<file path="src/rtl/tick_counter_pkg.sv">
// ---------------------------------------------------------------------------
// tick_counter_pkg
// Shared elaboration-time helpers for the tick-paced up/down counter:
//   clog2()      - ceiling log2, used to size the prescaler
//   calc_div()   - clock cycles per tick (integer division)
//   params_ok()  - parameter legality: DIV >= 2 and C_MAX fits in WIDTH bits
// ---------------------------------------------------------------------------
package tick_counter_pkg;

  // Ceiling log2; clog2(1) = 0. Only called with DIV >= 2, so the result
  // is always at least 1.
  function automatic int clog2(input int value);
    int result;
    int remaining;
    result    = 0;
    remaining = value - 1;
    while (remaining > 0) begin
      result    = result + 1;
      remaining = remaining >> 1;
    end
    return result;
  endfunction

  function automatic int calc_div(input int clk_freq_hz, input int tick_freq_hz);
    return clk_freq_hz / tick_freq_hz;
  endfunction

  // True when the parameter set describes a buildable counter.
  function automatic bit params_ok(input int clk_freq_hz, input int tick_freq_hz,
                                   input int width, input int c_max);
    bit ok;
    ok = (tick_freq_hz > 0) && (calc_div(clk_freq_hz, tick_freq_hz) >= 2);
    ok = ok && (width >= 1) && (c_max >= 0);
    if (width < 31) begin
      ok = ok && (c_max < (1 << width));
    end
    return ok;
  endfunction

endpackage

</file>
<file path="src/rtl/tick_gen.sv">
// ---------------------------------------------------------------------------
// tick_gen
// Free-running prescaler that emits a one-cycle enable pulse once every
// DIV = CLK_FREQ_HZ / TICK_FREQ_HZ cycles of clk.
// Ports:
//   clk  - system clock, rising edge
//   rst  - synchronous active-high reset, restarts the prescaler at 0
//   tick - one-cycle pulse while the prescaler sits at DIV-1 (never in reset)
// ---------------------------------------------------------------------------
module tick_gen
  import tick_counter_pkg::*;
#(
  parameter int CLK_FREQ_HZ  = 50_000_000,
  parameter int TICK_FREQ_HZ = 5
) (
  input  logic clk,
  input  logic rst,
  output logic tick
);

  localparam int            DIV     = calc_div(CLK_FREQ_HZ, TICK_FREQ_HZ);
  localparam int            PW      = clog2(DIV);
  localparam logic [PW-1:0] LP_LAST = PW'(DIV - 1);

  logic [PW-1:0] r_prescaler;
  logic          w_last;

  assign w_last = (r_prescaler == LP_LAST);

  // NOTE: clocked state uses non-blocking (<=) so every flop samples the
  // pre-edge values of the others; blocking here would create order races.
  always_ff @(posedge clk) begin
    if (rst) begin
      r_prescaler <= '0;
    end else if (w_last) begin
      r_prescaler <= '0;
    end else begin
      r_prescaler <= r_prescaler + PW'(1);
    end
  end

  // Masked by rst: tick stays low throughout reset, even if the prescaler
  // happened to be at its last value.
  assign tick = w_last && !rst;

endmodule

</file>
<file path="src/rtl/tick_updown_counter.sv">
// ---------------------------------------------------------------------------
// tick_updown_counter
// Up/down counter over 0..C_MAX stepped by an internal tick, single clock
// domain. Supports wrap or saturate at the range ends, synchronous clamped
// load, a terminal-count pulse and a tick-rate LED square wave.
// Ports:
//   clk       - system clock, rising edge
//   rst       - synchronous active-high reset
//   enable    - gates counting only; the prescaler keeps running
//   up_down   - 1 = up, 0 = down (sampled on tick cycles)
//   wrap_mode - 1 = wrap at range ends, 0 = saturate
//   load      - synchronous load strobe, beats a simultaneous tick
//   load_val  - load value, clamped to C_MAX
//   count     - current count
//   tick      - one-cycle pulse every DIV cycles
//   term      - tick cycle where the count sits at the boundary for the
//               current direction (combinational)
//   led_clk   - toggles on every tick, period 2*DIV
// ---------------------------------------------------------------------------
module tick_updown_counter
  import tick_counter_pkg::*;
#(
  parameter int CLK_FREQ_HZ  = 50_000_000,
  parameter int TICK_FREQ_HZ = 5,
  parameter int WIDTH        = 8,
  parameter int C_MAX        = 100
) (
  input  logic             clk,
  input  logic             rst,
  input  logic             enable,
  input  logic             up_down,
  input  logic             wrap_mode,
  input  logic             load,
  input  logic [WIDTH-1:0] load_val,
  output logic [WIDTH-1:0] count,
  output logic             tick,
  output logic             term,
  output logic             led_clk
);

  if (!params_ok(CLK_FREQ_HZ, TICK_FREQ_HZ, WIDTH, C_MAX)) begin : g_bad_params
    $error("tick_updown_counter: need DIV >= 2 and C_MAX < 2**WIDTH");
  end

  localparam logic [WIDTH-1:0] LP_CMAX = WIDTH'(C_MAX);

  logic             w_tick;
  logic             w_at_top;
  logic             w_at_bottom;
  logic             w_at_bound;
  logic [WIDTH-1:0] w_step;
  logic [WIDTH-1:0] w_load_clamped;
  logic [WIDTH-1:0] r_count;
  logic             r_led_clk;

  tick_gen #(
    .CLK_FREQ_HZ  (CLK_FREQ_HZ),
    .TICK_FREQ_HZ (TICK_FREQ_HZ)
  ) u_tick_gen (
    .clk  (clk),
    .rst  (rst),
    .tick (w_tick)
  );

  assign w_at_top    = (r_count == LP_CMAX);
  assign w_at_bottom = (r_count == '0);
  assign w_at_bound  = up_down ? w_at_top : w_at_bottom;

  // Next value if this tick steps the counter. At a range end the count
  // either jumps to the opposite end (wrap) or stays put (saturate).
  // NOTE: w_step gets its default before any branch, so every path assigns
  // it and no latch can be inferred.
  always_comb begin
    w_step = r_count;
    if (up_down) begin
      if (!w_at_top) begin
        w_step = r_count + WIDTH'(1);
      end else if (wrap_mode) begin
        w_step = '0;
      end
    end else begin
      if (!w_at_bottom) begin
        w_step = r_count - WIDTH'(1);
      end else if (wrap_mode) begin
        w_step = LP_CMAX;
      end
    end
  end

  // Loads above the range are clamped so count never leaves 0..C_MAX.
  assign w_load_clamped = (load_val > LP_CMAX) ? LP_CMAX : load_val;

  // Load has priority: a tick arriving with load is consumed without a step.
  always_ff @(posedge clk) begin
    if (rst) begin
      r_count <= '0;
    end else if (load) begin
      r_count <= w_load_clamped;
    end else if (w_tick && enable) begin
      r_count <= w_step;
    end
  end

  // Independent of enable so the LED keeps showing the tick rate.
  always_ff @(posedge clk) begin
    if (rst) begin
      r_led_clk <= 1'b0;
    end else if (w_tick) begin
      r_led_clk <= ~r_led_clk;
    end
  end

  // Fires while saturated too: the boundary is reached regardless of mode.
  assign term    = w_tick && enable && !load && w_at_bound;
  assign count   = r_count;
  assign tick    = w_tick;
  assign led_clk = r_led_clk;

endmodule

</file>
<file path="config.mk">
export PLATFORM = ihp-sg13g2
export DESIGN_NAME = tick_updown_counter
export DESIGN_NICKNAME = d
export VERILOG_FILES = /design/src/rtl/tick_counter_pkg.sv /design/src/rtl/tick_gen.sv /design/src/rtl/tick_updown_counter.sv
export SDC_FILE = /design/constraint.sdc
export NUM_CORES = 1
export LEC_CHECK = 0
export BUFFER_PORTS_ARGS = -buffer_cell sg13g2_buf_2
export CORE_UTILIZATION = 50
export CTS_BUF_LIST = sg13g2_buf_4
export CTS_CLUSTER_SIZE = 4
export DETAILED_ROUTE_END_ITERATION = 8
export PLACE_DENSITY = 0.79
export SYNTH_ARGS = -nofsm -noshare
export SYNTH_HDL_FRONTEND = slang
export SYNTH_HIERARCHICAL = 1
export SYNTH_SLANG_ARGS = --single-unit
</file>
<file path="constraint.sdc">
create_clock -name clk -period 3.3 [get_ports clk]
set_clock_uncertainty 0.1 [all_clocks]
set_input_delay 0.66 -clock clk [delete_from_list [all_inputs] [get_ports clk]]
set_output_delay 0.66 -clock clk [all_outputs]
set_load 0.05 [all_outputs]
</file>
# [Word-level counts from Yosys, hierarchy flattened]
# Cells that the tools add are included.
[op_classes] add_sub_neg=3 order_cmp=1 n_eq_ne=4 mux=9 bitwise=1 reduce_logical=10
[ops] op="$mux 8" n=8
[ops] op="$add 24x1->24 const B" n=1
[ops] op="$eq 24x24->1 const B" n=1
[ops] op="$add 8x1->8 const B" n=1
[ops] op="$eq 8x7->1 const B" n=1
[ops] op="$gt 8x7->1 const B" n=1
[ops] op="$logic_not 8->1" n=1
[ops] op="$ne 4x4->1 const B" n=2
[ops] op="$sub 8x1->8 const B" n=1
[ops] op="$logic_and 1x1->1" n=4
[ops] op="$reduce_and 3->1" n=1
[ops] op="$logic_not 1->1" n=2
[ops] op="$reduce_bool 2->1" n=1
[ops] op="$reduce_or 2->1" n=1
[ops] op="$mux 1" n=1
[ops] op="$not 1->1" n=1
[totals] register_bits=33 input_bits=14 out_inout_bits=11

# [Longest topological paths before layout]
# Gate-level depths: netlist of the first run.
[logic_depth] ltp_word=5 ltp_mapped=11 mapped_depth_nobuf=9

# [By module]
# The synthesis of the first run kept the hierarchy.
[by_module_without_submodules] mod="tick_gen" instances=1 cells_per_inst=137 area_each_um2=2491.2 seq_area_each_um2=1175.7
[by_module_without_submodules] mod="tick_updown_counter" instances=1 cells_per_inst=125 area_each_um2=1598.3 seq_area_each_um2=440.9

# [Worst setup path after synthesis of the first run]
# Ideal clock, no wire load.
[synth_path] path_kind="flip-flop to output port" startpoint="register u_tick_gen.r_prescaler[1]" endpoint="output term" arrival_ns=1.851 setup_slack_ns=0.689 stages_incl_launch_ff=9 path_buffers=2 cell_sequence="dfrbpq_1 -> nand4_1 -> buf_1 -> nor4_1 -> and3_1 -> buf_8 -> nor2b_2 -> nand2_1 -> nor3_1"
[synth_between] elab_chain_len=5
[synth_rtl] item="start: declaration" line="tick_gen.sv:25" text="logic [PW-1:0] r_prescaler;"
[synth_rtl] item="start signal: assignment" line="tick_gen.sv:38" text="r_prescaler <= r_prescaler + PW'(1);"
[synth_rtl] item="$eq 24x24->1" line="tick_gen.sv:28" text="assign w_last = (r_prescaler == LP_LAST);"
[synth_rtl] item="$logic_and 1x1->1" line="tick_gen.sv:44" text="assign tick = w_last && !rst;"
[synth_rtl] item="named net tick" line="tick_updown_counter.sv:36" text="output logic tick,"
[synth_rtl] item="$logic_and 1x1->1 (3 in a row)" line="tick_updown_counter.sv:114" text="assign term = w_tick && enable && !load && w_at_bound;"
[synth_rtl] item="end: declaration" line="tick_updown_counter.sv:37" text="output logic term,"
# The timed path passes the listed nets, and every way through them passes these cells.

# [Worst setup path after layout of the first run]
[layout_path] startpoint="register u_tick_gen.r_prescaler[0]" endpoint="output term"
[layout_between] elab_chain_len=5
[layout_rtl] item="$eq 24x24->1" line="tick_gen.sv:28"
[layout_rtl] item="$logic_and 1x1->1" line="tick_gen.sv:44"
[layout_rtl] item="$logic_and 1x1->1 (3 in a row)" line="tick_updown_counter.sv:114"
# Every way passes these cells.

==> results.md, run 1 <==
- The flow ran to the end, and the final reports show no timing, DRC or antenna violations.
- The Metal3 wirelength from detailed routing is 3006 microns.
- Counting every sink on the clock net gives 33.
- The final period utilization is 0.7820.
- Synthesis handed over a netlist of 262 instances.
- The share of total power dissipated in the clock network is 0.241.
- The first global-routing pass estimated 11940 microns of wire.
- The final-report hold violation count is 0.
- Among all cell types in the netlist, the one instantiated most often is dfrbpq_1.
- Dividing the detail-routed wire length by the instance count gives 21.24 microns.
- The overall die height is 125.4 microns.
- Of the total synthesized cell area, the portion taken by AND, OR, NAND and NOR gates is 0.3035.
- For the worst setup path, the data arrival time is 1820 ps.
- The count of input and output buffers is 24.
- The worst register-to-register path has a setup slack of 1170 ps.
- Summed over all layers, the global routing overflow is 0.
- The most used flip-flop cell after synthesis is dfrbpq_1.
- In this run the static leakage power is 216.0 nW.
- The number of warnings reported in the yosys synthesis log is 4.
- The number of global-route vias before repair is 2047.
- The antenna violation net count after detailed routing is 0.
- In the final layout, flip-flops and latches occupy 1617 sq um.
- The share of the synthesized area in compound gates (AO/OA/AOI/OAI) is 0.1504.
- The number of buffers between clock root and the deepest sink is 2.
- The first detailed-routing pass took 4 iterations.
- The share of total power dissipated in sequential elements is 0.650.
- The critical path capture point is term.
- Of the cells placed in the final design, the portion with a size suffix greater than 1 is 0.1446.
- Buffers inserted during clock tree synthesis total 9.
- The max-fanout violation count came to 0.
- The maximum frequency from static timing analysis is 387.5 MHz.
- Measured against its own limit, the worst slew margin works out to 0.8737.
- Setup repair after global routing left no endpoint under its margin.
- The kind of start point of the critical path is a register.
- Measured on the finished design, the core utilization comes to 0.5880.
- Timing analysis after detailed placement gives a worst setup slack of 957.0 ps.
- The internal power of the cells totals 690.7 uW.
- The fill cell instance count of the final layout is 433.
- The share of the Yosys chip area taken by registers is 0.3953.
- The critical path start-end classification is register to output pin.
- The top-level I/O count is 25.
- The beginning of the worst register-to-register path is u_tick_gen/r_prescaler[0]$_SDFF_PP0_.
- Summing all multi-input logic gate instances after layout gives 2150 sq um.
- Ranked by total cell area, the synthesized netlist is headed by dfrbpq_1 (40%), o21ai_1 (5.1%), xnor2_1 (5.0%).
- The number of maximum-capacitance constraint violations is 0.
- In this run, distinct cell masters in the synthesized netlist total 35.
- The register clock-pin slew on the reported worst setup and hold paths is 40 ps.
- The violation count after the first detailed-routing iteration is 187.
- Post-CTS repair changed the size of 0 cells.
- The die covers 15740 sq um.
- TritonCTS built the clock tree.
- The endpoint type of the worst setup path is an output pin.
- The share of total power dissipated in combinational logic is 0.109.
- The wire length on Metal2 is 3895 microns.
- Hold timing on the final database bottoms out at a slack of 228.4 ps.
- The cell taking the most area after synthesis is dfrbpq_1.
- The final layout contains 341 nets.
- The startpoint identified for the worst hold timing path is u_tick_gen/r_prescaler[12]$_SDFF_PP0_.
- Setup violations remaining at the end of the flow were counted as 0.
- The completed layout was analyzed and its total power is 860.3 uW.
- The slew at the pin closest to its max-slew limit is 316.8 ps.
- The terminus of the critical flop-to-flop path is count[7]$_SDFFE_PP0P_.
- Measured along the x axis, the die boundary spans 125.4 microns.
- The time the worst path needs with I/O delays and setup is 2581 ps.
- The clock tree synthesis step divided the H-tree into 3 levels.
- STA puts the critical path data required time at 2540 ps.
- The initial utilization of the core area, before any placement, comes to 0.5241.
- For this run, design rule violations remaining after detail routing come to 0.
- The top layer used by detailed routing is Metal4.
- A synthesized cell averages 15.61 sq um.
- Clock latency on the worst-skew pair, taken at its later pin, is 220 ps.
- Of the total power, the share spent switching nets is 0.1969.
- The commonest cells after synthesis are dfrbpq_1 (33), o21ai_1 (23), a21oi_1 (17), nor2_1 (17), nand2_1 (16).
- The area of the mapped netlist is 4090 sq um.
- The number of antenna diodes in the final layout is 0.
- The total of hold buffers inserted after clock tree synthesis is 0.
- The area growth from synthesis to layout is 12.20%.
- Along the worst path, the maximum fanout reaches 7.
- Entering global routing, the biggest net connects 9 pins.
- Summed over all failing endpoints, the final setup total negative slack is 0 ps.
- The number of core rows is 23.
- The number of cells on the worst reg-to-reg path is 9.
- The routed via count is 2069.
- The post-CTS setup-driven buffer insertion count is 0.
- At the end of routability-driven placement, the weighted congestion stood at 0.4865.
- The class of the most critical hold timing path is register to register.
- Of the total synthesized cell area, the portion taken by XOR and XNOR cells is 0.06744.
- The initial antenna violation count is 0.
- The most critical setup path has its startpoint at u_tick_gen/r_prescaler[0]$_SDFF_PP0_.
- Dividing the detail-routed via count by the number of cells gives 6.232.
- The register bit total from synthesis is 33.
- IR analysis of the VDD net gives a maximum drop of 2026 uV.
- The number of well taps is 0.
- The minimum setup slack in the final design is 719.3 ps.
- The combinational family with the most area after synthesis is simple AND/OR/NAND/NOR gates.
- For this design the ratio of total power to cell area is 187.5 nW/um^2.
- The routed design has 7053 microns of wire.
- The core box area is 7804 sq um.
- The half-perimeter wire length after detailed placement is 5472 microns.
- Of the post-synthesis cell area, the part taken by muxes is 0.004437.
- The final number of max-transition violations came to 0.
- For this run, the total global-route usage over all layers was measured as 0.06603.
- The switching component of the power is 169.4 uW.
- The portion of synthesized cell area occupied by the leading cell type is 0.3953.
- The Metal4 layer wire length in the routed design is 151 microns.
- The cell at the root of the clock tree is buf_4.
## per-stage QoR
step           instance area (sq um)  instances
2_1_floorplan                   4315        293
3_3_place_gp                    4420        316
3_5_place_dp                    4420        316
4_1_cts                         4589        332
5_1_grt                         4589        332
6_report                        4589        332
## worst min path at each step
stage | endpoint | slack [ps] | depth (start not counted)
detailed placement | u_tick_gen/r_prescaler[12]$_SDFF_PP0_ | 210 | 2
CTS | u_tick_gen/r_prescaler[12]$_SDFF_PP0_ | 230 | 2
global route | u_tick_gen/r_prescaler[5]$_SDFF_PP0_ | 260 | 2
global placement | u_tick_gen/r_prescaler[0]$_SDFF_PP0_ | 210 | 1
floorplan | u_tick_gen/r_prescaler[0]$_SDFF_PP0_ | 190 | 1
finish | u_tick_gen/r_prescaler[12]$_SDFF_PP0_ | 230 | 2
## flip-flops by register name, summed over array words and instances, names as in the netlist
name,count
count,8
led_clk,1
u_tick_gen/r_prescaler,24
## power by group through the flow
| stage | Combinational [mW] | Sequential (mW) | Clock (mW) |
|---|---|---|---|
| 6_report | 0.0937 | 0.559 | 0.207 |
| 5_1_grt | 0.103 | 0.559 | 0.230 |
| 4_1_cts | 0.0927 | 0.559 | 0.213 |
| 3_5_place_dp | 0.0923 | 0.565 | 0 |
| 3_3_place_gp | 0.0904 | 0.565 | 0 |
| 2_1_floorplan | 0.0619 | 0.574 | 0 |
## per-layer routing
metal / up-vias / track usage
Metal1: 1079 / -
Metal2: 950 / 0.1775
Metal3: 40 / 0.09687
Metal4: 0 / 0
Metal5: - / 0
## layout by cell type, fill, tap and decap left out, types with 3 or more instances in the layout
cell,count
a21o_1,3
a21oi_1,17
a221oi_1,10
a22oi_1,5
and2_1,4
buf_1,18
buf_2,24
buf_4,9
dfrbpq_1,33
inv_1,19
nand2_1,16
nand2b_1,3
nand3_1,6
nand4_1,10
nor2_1,17
nor3_1,11
nor3_2,10
nor4_1,8
nor4_2,3
o21ai_1,23
or2_1,4
or3_1,12
or4_1,5
tiehi,33
xnor2_1,14
xor2_1,5
## cells by family (layout without fill, tap and decap cells)
| family | after synthesis | in the layout |
|---|---|---|
| and+or+nand+nor | 117 | 117 |
| AOI/OAI and AO/OA | 59 | 59 |
| DFF | 33 | 33 |
| buffers and inverters | 31 | 70 |
| xor gates and xnor gates | 19 | 19 |
| other | 2 | 33 |
| muxes | 1 | 1 |
## final cells by class
class	count	area share
Multi-Input combinational cell	196	0.4686
Sequential cell	33	0.3523
Timing Repair Buffer	42	0.07592
Tie cell	33	0.05219
Clock buffer	9	0.02847
Inverter	12	0.01423
Clock inverter	7	0.008304
## worst max-delay path: stages, from the launching register on
cell	delay [ps]
dfrbpq_1	240
nand4_1	310
nor4_1	250
and3_1	270
nor2b_2	190
nand2_1	90
nor3_1	90
buf_2	170
Note: power is estimated with default switching activity, not from simulation.
==> run 2, diff against run 1 <==
- clock period: 3.3 -> 2.7 ns (I/O delays scaled with it)
==> results.md, run 2 (synthesis gave the netlist of run 1 again) <==
- The flow ran to the end, and the final reports show no timing, DRC or antenna violations.
- The largest single stage delay on the critical path is 290 ps.
- The placer's final routability congestion estimate is 0.4889.
- The wire length of the first global-routing pass is 11740 microns.
- Dividing the detail-routed wire length by the instance count gives 20.66 microns.
- The kind of start point of the critical path is a register.
- The fill cell instance count of the final layout is 439.
- The clock tree from TritonCTS is built.
- The half-perimeter wire length after detailed placement is 5356 microns.
- The sum of negative setup slack is 0 ps.
- The share of cells above drive strength 1 is 0.1433.
- The clock passes through at most 2 buffers.
- The ratio of total power to cell area is 227.9 nW/um^2.
- Using the TritonRoute via totals, the vias-per-cell ratio works out to 6.096.
- Wire segments on Metal3 add up to 2929 microns in the final route.
- Entering global routing, the biggest net connects 9 pins.
- Measured along the x axis, the die boundary spans 125.4 microns.
- Setup repair after global routing left no endpoint under its margin.
- The die covers 15740 sq um.
- The time the worst path needs with I/O delays and setup is 2414 ps.
- Buffers added to address setup during post-CTS repair amount to 0.
- Setup slack closes at 286.2 ps.
- The count of cells along the worst hold path is 2.
- The number of well taps is 0.
- The number of global-route vias before repair is 2035.
- The worst slew margin relative to its limit is 0.8932.
- The final-report hold violation count is 0.
- The clock latency at the later pin of the worst-skew pair is 220 ps.
- Pin placement for this block handled 25 I/O pins.
- After global routing the overflow that remains totals 0.
- The number of placed cells counting well taps is 319.
- The wire length on Metal2 is 3783 microns.
- The final layout contains 344 nets.
- The register clock-pin slew on the reported worst setup and hold paths is 40 ps.
- At the worst endpoint, the required time is 2060 ps.
- The terminus of the critical flop-to-flop path is count[7]$_SDFFE_PP0P_.
- After clock tree synthesis, the repair step resized 0 gates.
- The routed via count is 2042.
- The H-tree was split into 3 levels.
- The worst hold path begins at led_clk$_SDFFE_PP0P_.
- On the final layout, the worst hold slack is 236.0 ps.
- The register bank with the most flops is u_tick_gen/r_prescaler.
- The worst hold path belongs to the class register to register.
- Of the available clock period, the critical path in the final layout requires 0.8940.
- The total track usage is 0.06518.
- The number of core rows is 23.
- The finished cells cover 4610 sq um.
- The violation count after the first detailed-routing iteration is 97.
- The antenna diode count is 0.
- The worst hold path terminates at led_clk$_SDFFE_PP0P_.
- After detailed routing, the number of remaining DRC violations is 0.
- The antenna violation net count after detailed routing is 0.
- At the placement stage, the worst setup path has a slack of 549.0 ps.
- Buffers inserted during clock tree synthesis total 9.
- Hold repair after CTS inserted 0 buffers.
- The critical path goes through nand4_1, nor4_2, and3_1, nor2b_2, nand2_1, nor3_1, buf_2.
- The initial antenna violation count came to 0.
- Derived from the worst setup path, the maximum achievable clock frequency is 414.3 MHz.
- The total wirelength of the detailed-routed design is 6921 microns.
- Data on the critical path arrives at its endpoint at 1770 ps.
- In this run the tool buffered the top-level ports with 24 buffer cells.
- The cell with the largest stage delay on the worst path is and3_1.
- Compared with the post-synthesis result, the final layout area differs by 12.73%.
- The max-fanout violation count is 0.
- The worst setup path is captured at an output pin.
- The largest fanout on the critical path is 7.
- The initial utilization of the core area, before any placement, comes to 0.5241.
- Summed over all nets, wire length on Metal4 after detailed routing comes to 208 microns.
- The number of cells on the worst reg-to-reg path is 9.
- Leaving out fill and tap cells, the most frequent cells in the layout are dfrbpq_1 (33), tiehi (33), buf_2 (24), o21ai_1 (23), buf_1 (21).
- The post-layout instance count excluding filler cells is 335.
- The cell at the root of the clock tree is buf_4.
- After detailed placement, the total cell area comes to 4442 sq um.
- The floorplan step set the die height to 125.4 microns.
- The slew at the pin closest to its max-slew limit is 267.8 ps.
- The core region is 7804 sq um.
- The critical path in this run is classified as register to output pin.
- The total number of clock tree sinks is 33.
- Setup violations remaining at the end of the flow were counted as 0.
- The register-to-register path setup slack is 620 ps.
- The number of buffers and inverters on the critical path is 1.
- The cell family contributing the most delay on the critical path is simple AND/OR/NAND/NOR gates.
- The final number of max-transition violations is 0.
- Across the VDD grid, the largest voltage drop is 1521 uV.
- The number of iterations in the first detailed-routing pass is 4.
- The flip-flop count of the largest register after layout is 24.
- In this run the static leakage power is 214.0 nW.
- The beginning of the worst register-to-register path is u_tick_gen/r_prescaler[9]$_SDFF_PP0_.
- The tool flagged a number of max-cap violations equal to 0.
[run 2: cell types whose count changed in the layout (fill, tap and decap cells not counted)]
cell,change
buf_1,+3
[run 2: metrics by stage]
stage                     utilization  total power [mW]
final                          0.5908             1.051
after CTS                      0.5908             1.059
after global routing           0.5908             1.091
after floorplan                     -            0.7777
after detailed placement       0.5692            0.8043
after global placement         0.5692            0.8018
[run 2: area by class of cell]
cell class | count | area [sq um] | share of cell area
clock buffer | 9 | 130.6 | 0.02834
multi-input combinational | 196 | 2150 | 0.4664
inverter | 12 | 65.32 | 0.01417
timing repair buffer | 45 | 370.1 | 0.08028
clock inverter | 7 | 38.10 | 0.008264
sequential | 33 | 1617 | 0.3506
tie | 33 | 239.5 | 0.05195
[run 2: worst max-delay path by stage]
stage / from / depth (start not counted) / to
floorplan: u_tick_gen/r_prescaler[1]$_SDFF_PP0_ / 8 / term
global placement: u_tick_gen/r_prescaler[9]$_SDFF_PP0_ / 7 / term
detailed placement: u_tick_gen/r_prescaler[9]$_SDFF_PP0_ / 7 / term
CTS: u_tick_gen/r_prescaler[9]$_SDFF_PP0_ / 7 / term
global route: u_tick_gen/r_prescaler[9]$_SDFF_PP0_ / 7 / term
finish: u_tick_gen/r_prescaler[9]$_SDFF_PP0_ / 7 / term
[run 2: routing by layer]
layer	vias to the layer above	share of wire	GRT usage
Metal5	-	0	0
Metal4	0	0.030	0.001818
Metal3	45	0.42	0.09755
Metal2	913	0.55	0.1709
Metal1	1084	-	-
[run 2: power by group]
group          total, mW  internal, mW  switching [mW]
Clock              0.251         0.130           0.121
Combinational      0.116        0.0408          0.0756
Sequential         0.683         0.674         0.00901
[run 2: tightest hold or removal path, stage by stage (launching register included)]
cell and delay (ps):
dfrbpq_1 190, xnor2_1 80, nor2_1 30
==> run 3, diff against run 2 <==
- ABC_AREA: unset -> 1
- CORE_UTILIZATION: 50 -> 60
- PLACE_DENSITY: 0.79 -> 0.92
==> results.md, run 3 <==
- The peak supply drop is 6326 uV.
- The end point of the worst hold path is u_tick_gen/r_prescaler[0]$_SDFF_PP0_.
- The share of the synthesized area in compound gates (AO/OA/AOI/OAI) is 0.04002.
- The flow inserted 0 tap cells.
- The antenna violation net count after detailed routing is 0.
- For this run, global-route usage on Metal4 was measured as 0.001146.
- The area of all sequential standard cells is 1617 sq um.
- Setup violations remaining at the end of the flow were counted as 0.
- The flip-flop count of the largest register after layout is 24.
- The largest individual stage delay along the critical path comes from the cell nand4_1.
- The top cell types in the final layout, fill and taps aside, are nand2_1 (51), inv_1 (47), nor2_1 (43), dfrbpq_1 (33), tiehi (33).
- Along the worst path, the maximum fanout reaches 4.
- The final layout contains 358 nets.
- The top-level I/O count is 25.
- The time the worst path needs with I/O delays and setup is 2458 ps.
- After floorplanning, the core was sized to cover 5842 sq um.
- The number of global-route vias before repair came to 1848.
- The mean routed wirelength per cell is 18.32 microns.
- The final number of max-transition violations was 0.
- The half-perimeter wire length after detailed placement is 4955 microns.
- In the final layout, the share of cells above drive strength 1 is 0.1461.
- The number of cells on the worst reg-to-reg path is 11.
- The most common cell after layout, fill and taps aside is nand2_1.
- During placement, the flow inserted port buffers numbering 24.
- In the global route stage, overall resource usage came out at 0.07519.
- The area of the multi-input gates is 1755 sq um.
- For this block, the via count after detailed routing is 1900.
- The synthesized area divided by synthesized cell count is 13.09 sq um.
- The maximum cell stage delay along the critical path is 270 ps.
- The endpoint type of the worst setup path is an output pin.
- The routed via count divided by cell count is 5.444.
- The worst path required time is 2060 ps.
- The global-route track usage on Metal3 is 0.09928.
- For this run, global-route usage on Metal2 was measured as 0.2154.
- In the synthesized netlist, the cells that appear most often are nand2_1 (51), nor2_1 (43), inv_1 (40), dfrbpq_1 (33), nor3_1 (24).
- At the end of routability-driven placement, the weighted congestion stood at 0.4503.
- In this run the cell area measured after placement is 4075 sq um.
- The max-fanout violation count came to 0.
- The first detailed-routing pass took 4 iterations.
- Walking the worst path, the cells encountered are nand2_2, nor3_2, nand4_1, nor4_1, nor2b_1, nand2_1, inv_1, and3_1, buf_2.
- The maximum frequency from static timing analysis is 406.8 MHz.
- The final-report hold violation count is 0.
- The overall die height is 112.8 microns.
- Clock latency on the worst-skew pair, taken at its later pin, is 220 ps.
- Clock-pin slew was measured on the worst setup and hold paths at 40 ps.
- The most instantiated library cell after synthesis is nand2_1.
- Measured against the total synthesized area, the mux share comes to 0.
- The initial antenna violation count is 0.
- The critical path start-end classification is register to output pin.
- The number of different library cells in the post-synthesis netlist is 26.
- The starting density of the core is 0.6208.
- The register bank with the most flops is u_tick_gen/r_prescaler.
- The cell family contributing the most delay on the critical path is simple AND/OR/NAND/NOR gates.
- The number of remaining DRC errors is 0.
- In the finished design, the share of the clock period the worst path needs comes to 0.9105.
- The aggregate global routing overflow is 0.
- Summing all non-filler instances in the final layout gives an area of 4244 sq um.
- Clock tree synthesis found a total of 33 sinks.
- The wire length of the first global-routing pass is 10620 microns.
- The flow ran to the end, and the final reports show no timing, DRC or antenna violations.
- The register-to-register path setup slack is 490 ps.
- The data arrival time at the worst-slack endpoint is 1820 ps.
- The tightest min-delay check is of the register to register type.
- Setup repair after global routing left no endpoint under its margin.
- At the pin with the least slew margin, the transition time is 256.6 ps.
- The count of cells along the worst hold path is 1.
- By area the synthesized netlist is led by dfrbpq_1 (45%), nand2_1 (10%), nor2_1 (8.6%).
- The terminus of the critical flop-to-flop path is u_tick_gen/r_prescaler[23]$_SDFF_PP0_.
- The share of the yosys chip area belonging to registers is 0.4457.
- The beginning of the worst register-to-register path is u_tick_gen/r_prescaler[1]$_SDFF_PP0_.
- The horizontal die dimension is 112.8 microns.
- The post-CTS setup-driven buffer insertion count is 0.
- Entering global routing, the biggest net connects 9 pins.
- The combinational family with the most area after synthesis is simple AND/OR/NAND/NOR gates.
- Of the total synthesized cell area, the portion taken by XOR and XNOR cells is 0.01601.
- The area of the mapped netlist is 3627 sq um.
- The most used flip-flop cell after synthesis is dfrbpq_1.
- The worst setup path is launched from a register.
- The post-cts resize count is 0.
- The die covers 12710 sq um.
- The growth of design area from synthesis to finish is 17.01%.
- Measured against its own limit, the worst slew margin works out to 0.8977.
- 0 antenna diodes ended up in the layout.
- CTS built an H-tree with a depth of 3.
- The number of instances in the synthesized netlist is 277.
- The largest total area in the synthesized netlist belongs to dfrbpq_1.
- For this run, the number of Yosys warnings is 4.
- The launch point of the worst hold path is u_tick_gen/r_prescaler[0]$_SDFF_PP0_.
- In this run the static leakage power is 116.8 nW.
- Across the run, the number of max-cap violations was 0.
- The first routing iteration left 102 violations.
- Synthesis inferred 33 register bits.
- The layer flagged by global routing as most heavily used is Metal2.
- The worst-case setup slack after placement is 504.0 ps.
- Power spread over the standard cell area amounts to 246.3 nW/um^2.
- The sum of negative setup slack is 0 ps.
- In the post-route analysis, the smallest setup slack over all paths is 241.6 ps.
- The portion of synthesized cell area occupied by the leading cell type is 0.4457.
- The number of core rows is 20.
- The number of clock buffers added by TritonCTS is 9.
- The total wirelength of the detailed-routed design is 6392 microns.
- After clock tree synthesis, the flow added hold-fix buffers numbering 0.
- The clock tree from TritonCTS is built.
- The cell at the root of the clock tree is buf_4.
- The number of buffers between clock root and the deepest sink is 2.
- The layout has 291 filler cells.
- The number of buffers and inverters on the critical path is 2.
- The fraction of the mapped netlist area in simple logic gates is 0.4277.
-- run 3: cell types whose count changed in the layout (fill, tap and decap cells not counted), moves of 12 or more --
cell,before,now
nor3_1,11,24
o21ai_1,23,8
nand2_1,16,51
nand3_1,6,20
a21oi_1,17,5
inv_1,19,47
buf_1,21,3
nor2_1,17,43
or3_1,12,0
-- run 3: report_power, final --
group / total (mW) / switching, mW / internal (mW)
logic: 0.106 / 0.0696 / 0.0365
registers: 0.681 / 0.00800 / 0.673
clock network: 0.258 / 0.128 / 0.130
-- run 3: metrics by stage --
stage	total power, mW	hold slack [ps]	utilization	cells
floorplan	0.7627	157.9	-	308
global placement	0.7891	168.1	0.6975	333
detailed placement	0.7924	183.0	0.6975	333
CTS	1.047	194.0	0.7264	349
global route	1.082	204.1	0.7264	349
finish	1.045	188.5	0.7264	349
-- run 3: area by class of cell --
| cell class | count | area share |
|---|---|---|
| Inverter | 41 | 0.05301 |
| Multi-Input combinational cell | 199 | 0.4134 |
| Sequential cell | 33 | 0.3809 |
| Clock inverter | 7 | 0.008978 |
| Timing Repair Buffer | 27 | 0.05643 |
| Clock buffer | 9 | 0.03078 |
| Tie cell | 33 | 0.05643 |
-- run 3: worst max path at each step --
stage | endpoint | start | cells past startpoint
after global routing | term | u_tick_gen/r_prescaler[0]$_SDFF_PP0_ | 9
final | term | u_tick_gen/r_prescaler[1]$_SDFF_PP0_ | 9
after detailed placement | term | u_tick_gen/r_prescaler[0]$_SDFF_PP0_ | 9
after CTS | term | u_tick_gen/r_prescaler[0]$_SDFF_PP0_ | 9
after floorplan | term | u_tick_gen/r_prescaler[0]$_SDFF_PP0_ | 8
after global placement | term | u_tick_gen/r_prescaler[0]$_SDFF_PP0_ | 9
-- run 3: cell families (layout without fill, tap and decap cells) --
family,count (synthesis),count (layout)
AOI/OAI and AO/OA,15,15
DFF,33,33
xor gates and xnor gates,4,4
and+or+nand+nor,180,180
buffers and inverters,43,84
other,2,33
-- run 3: metal layers --
metal   vias up  wire length (microns)
Metal1     1014                      -
Metal5        -                      0
Metal4        0                    271
Metal3       58                   2398
Metal2      828                   3721
-- run 3: worst register-to-register path: stages, from the launching register on --
cell      delay, ps
dfrbpq_1        200
nand2_2          80
nor3_2          150
nand4_1         270
nor3_2          190
nand4_1         220
nor3_2          160
nand4_1         260
nor3_2          200
nand2_1          90
nand2_1          60
nor2b_2         100
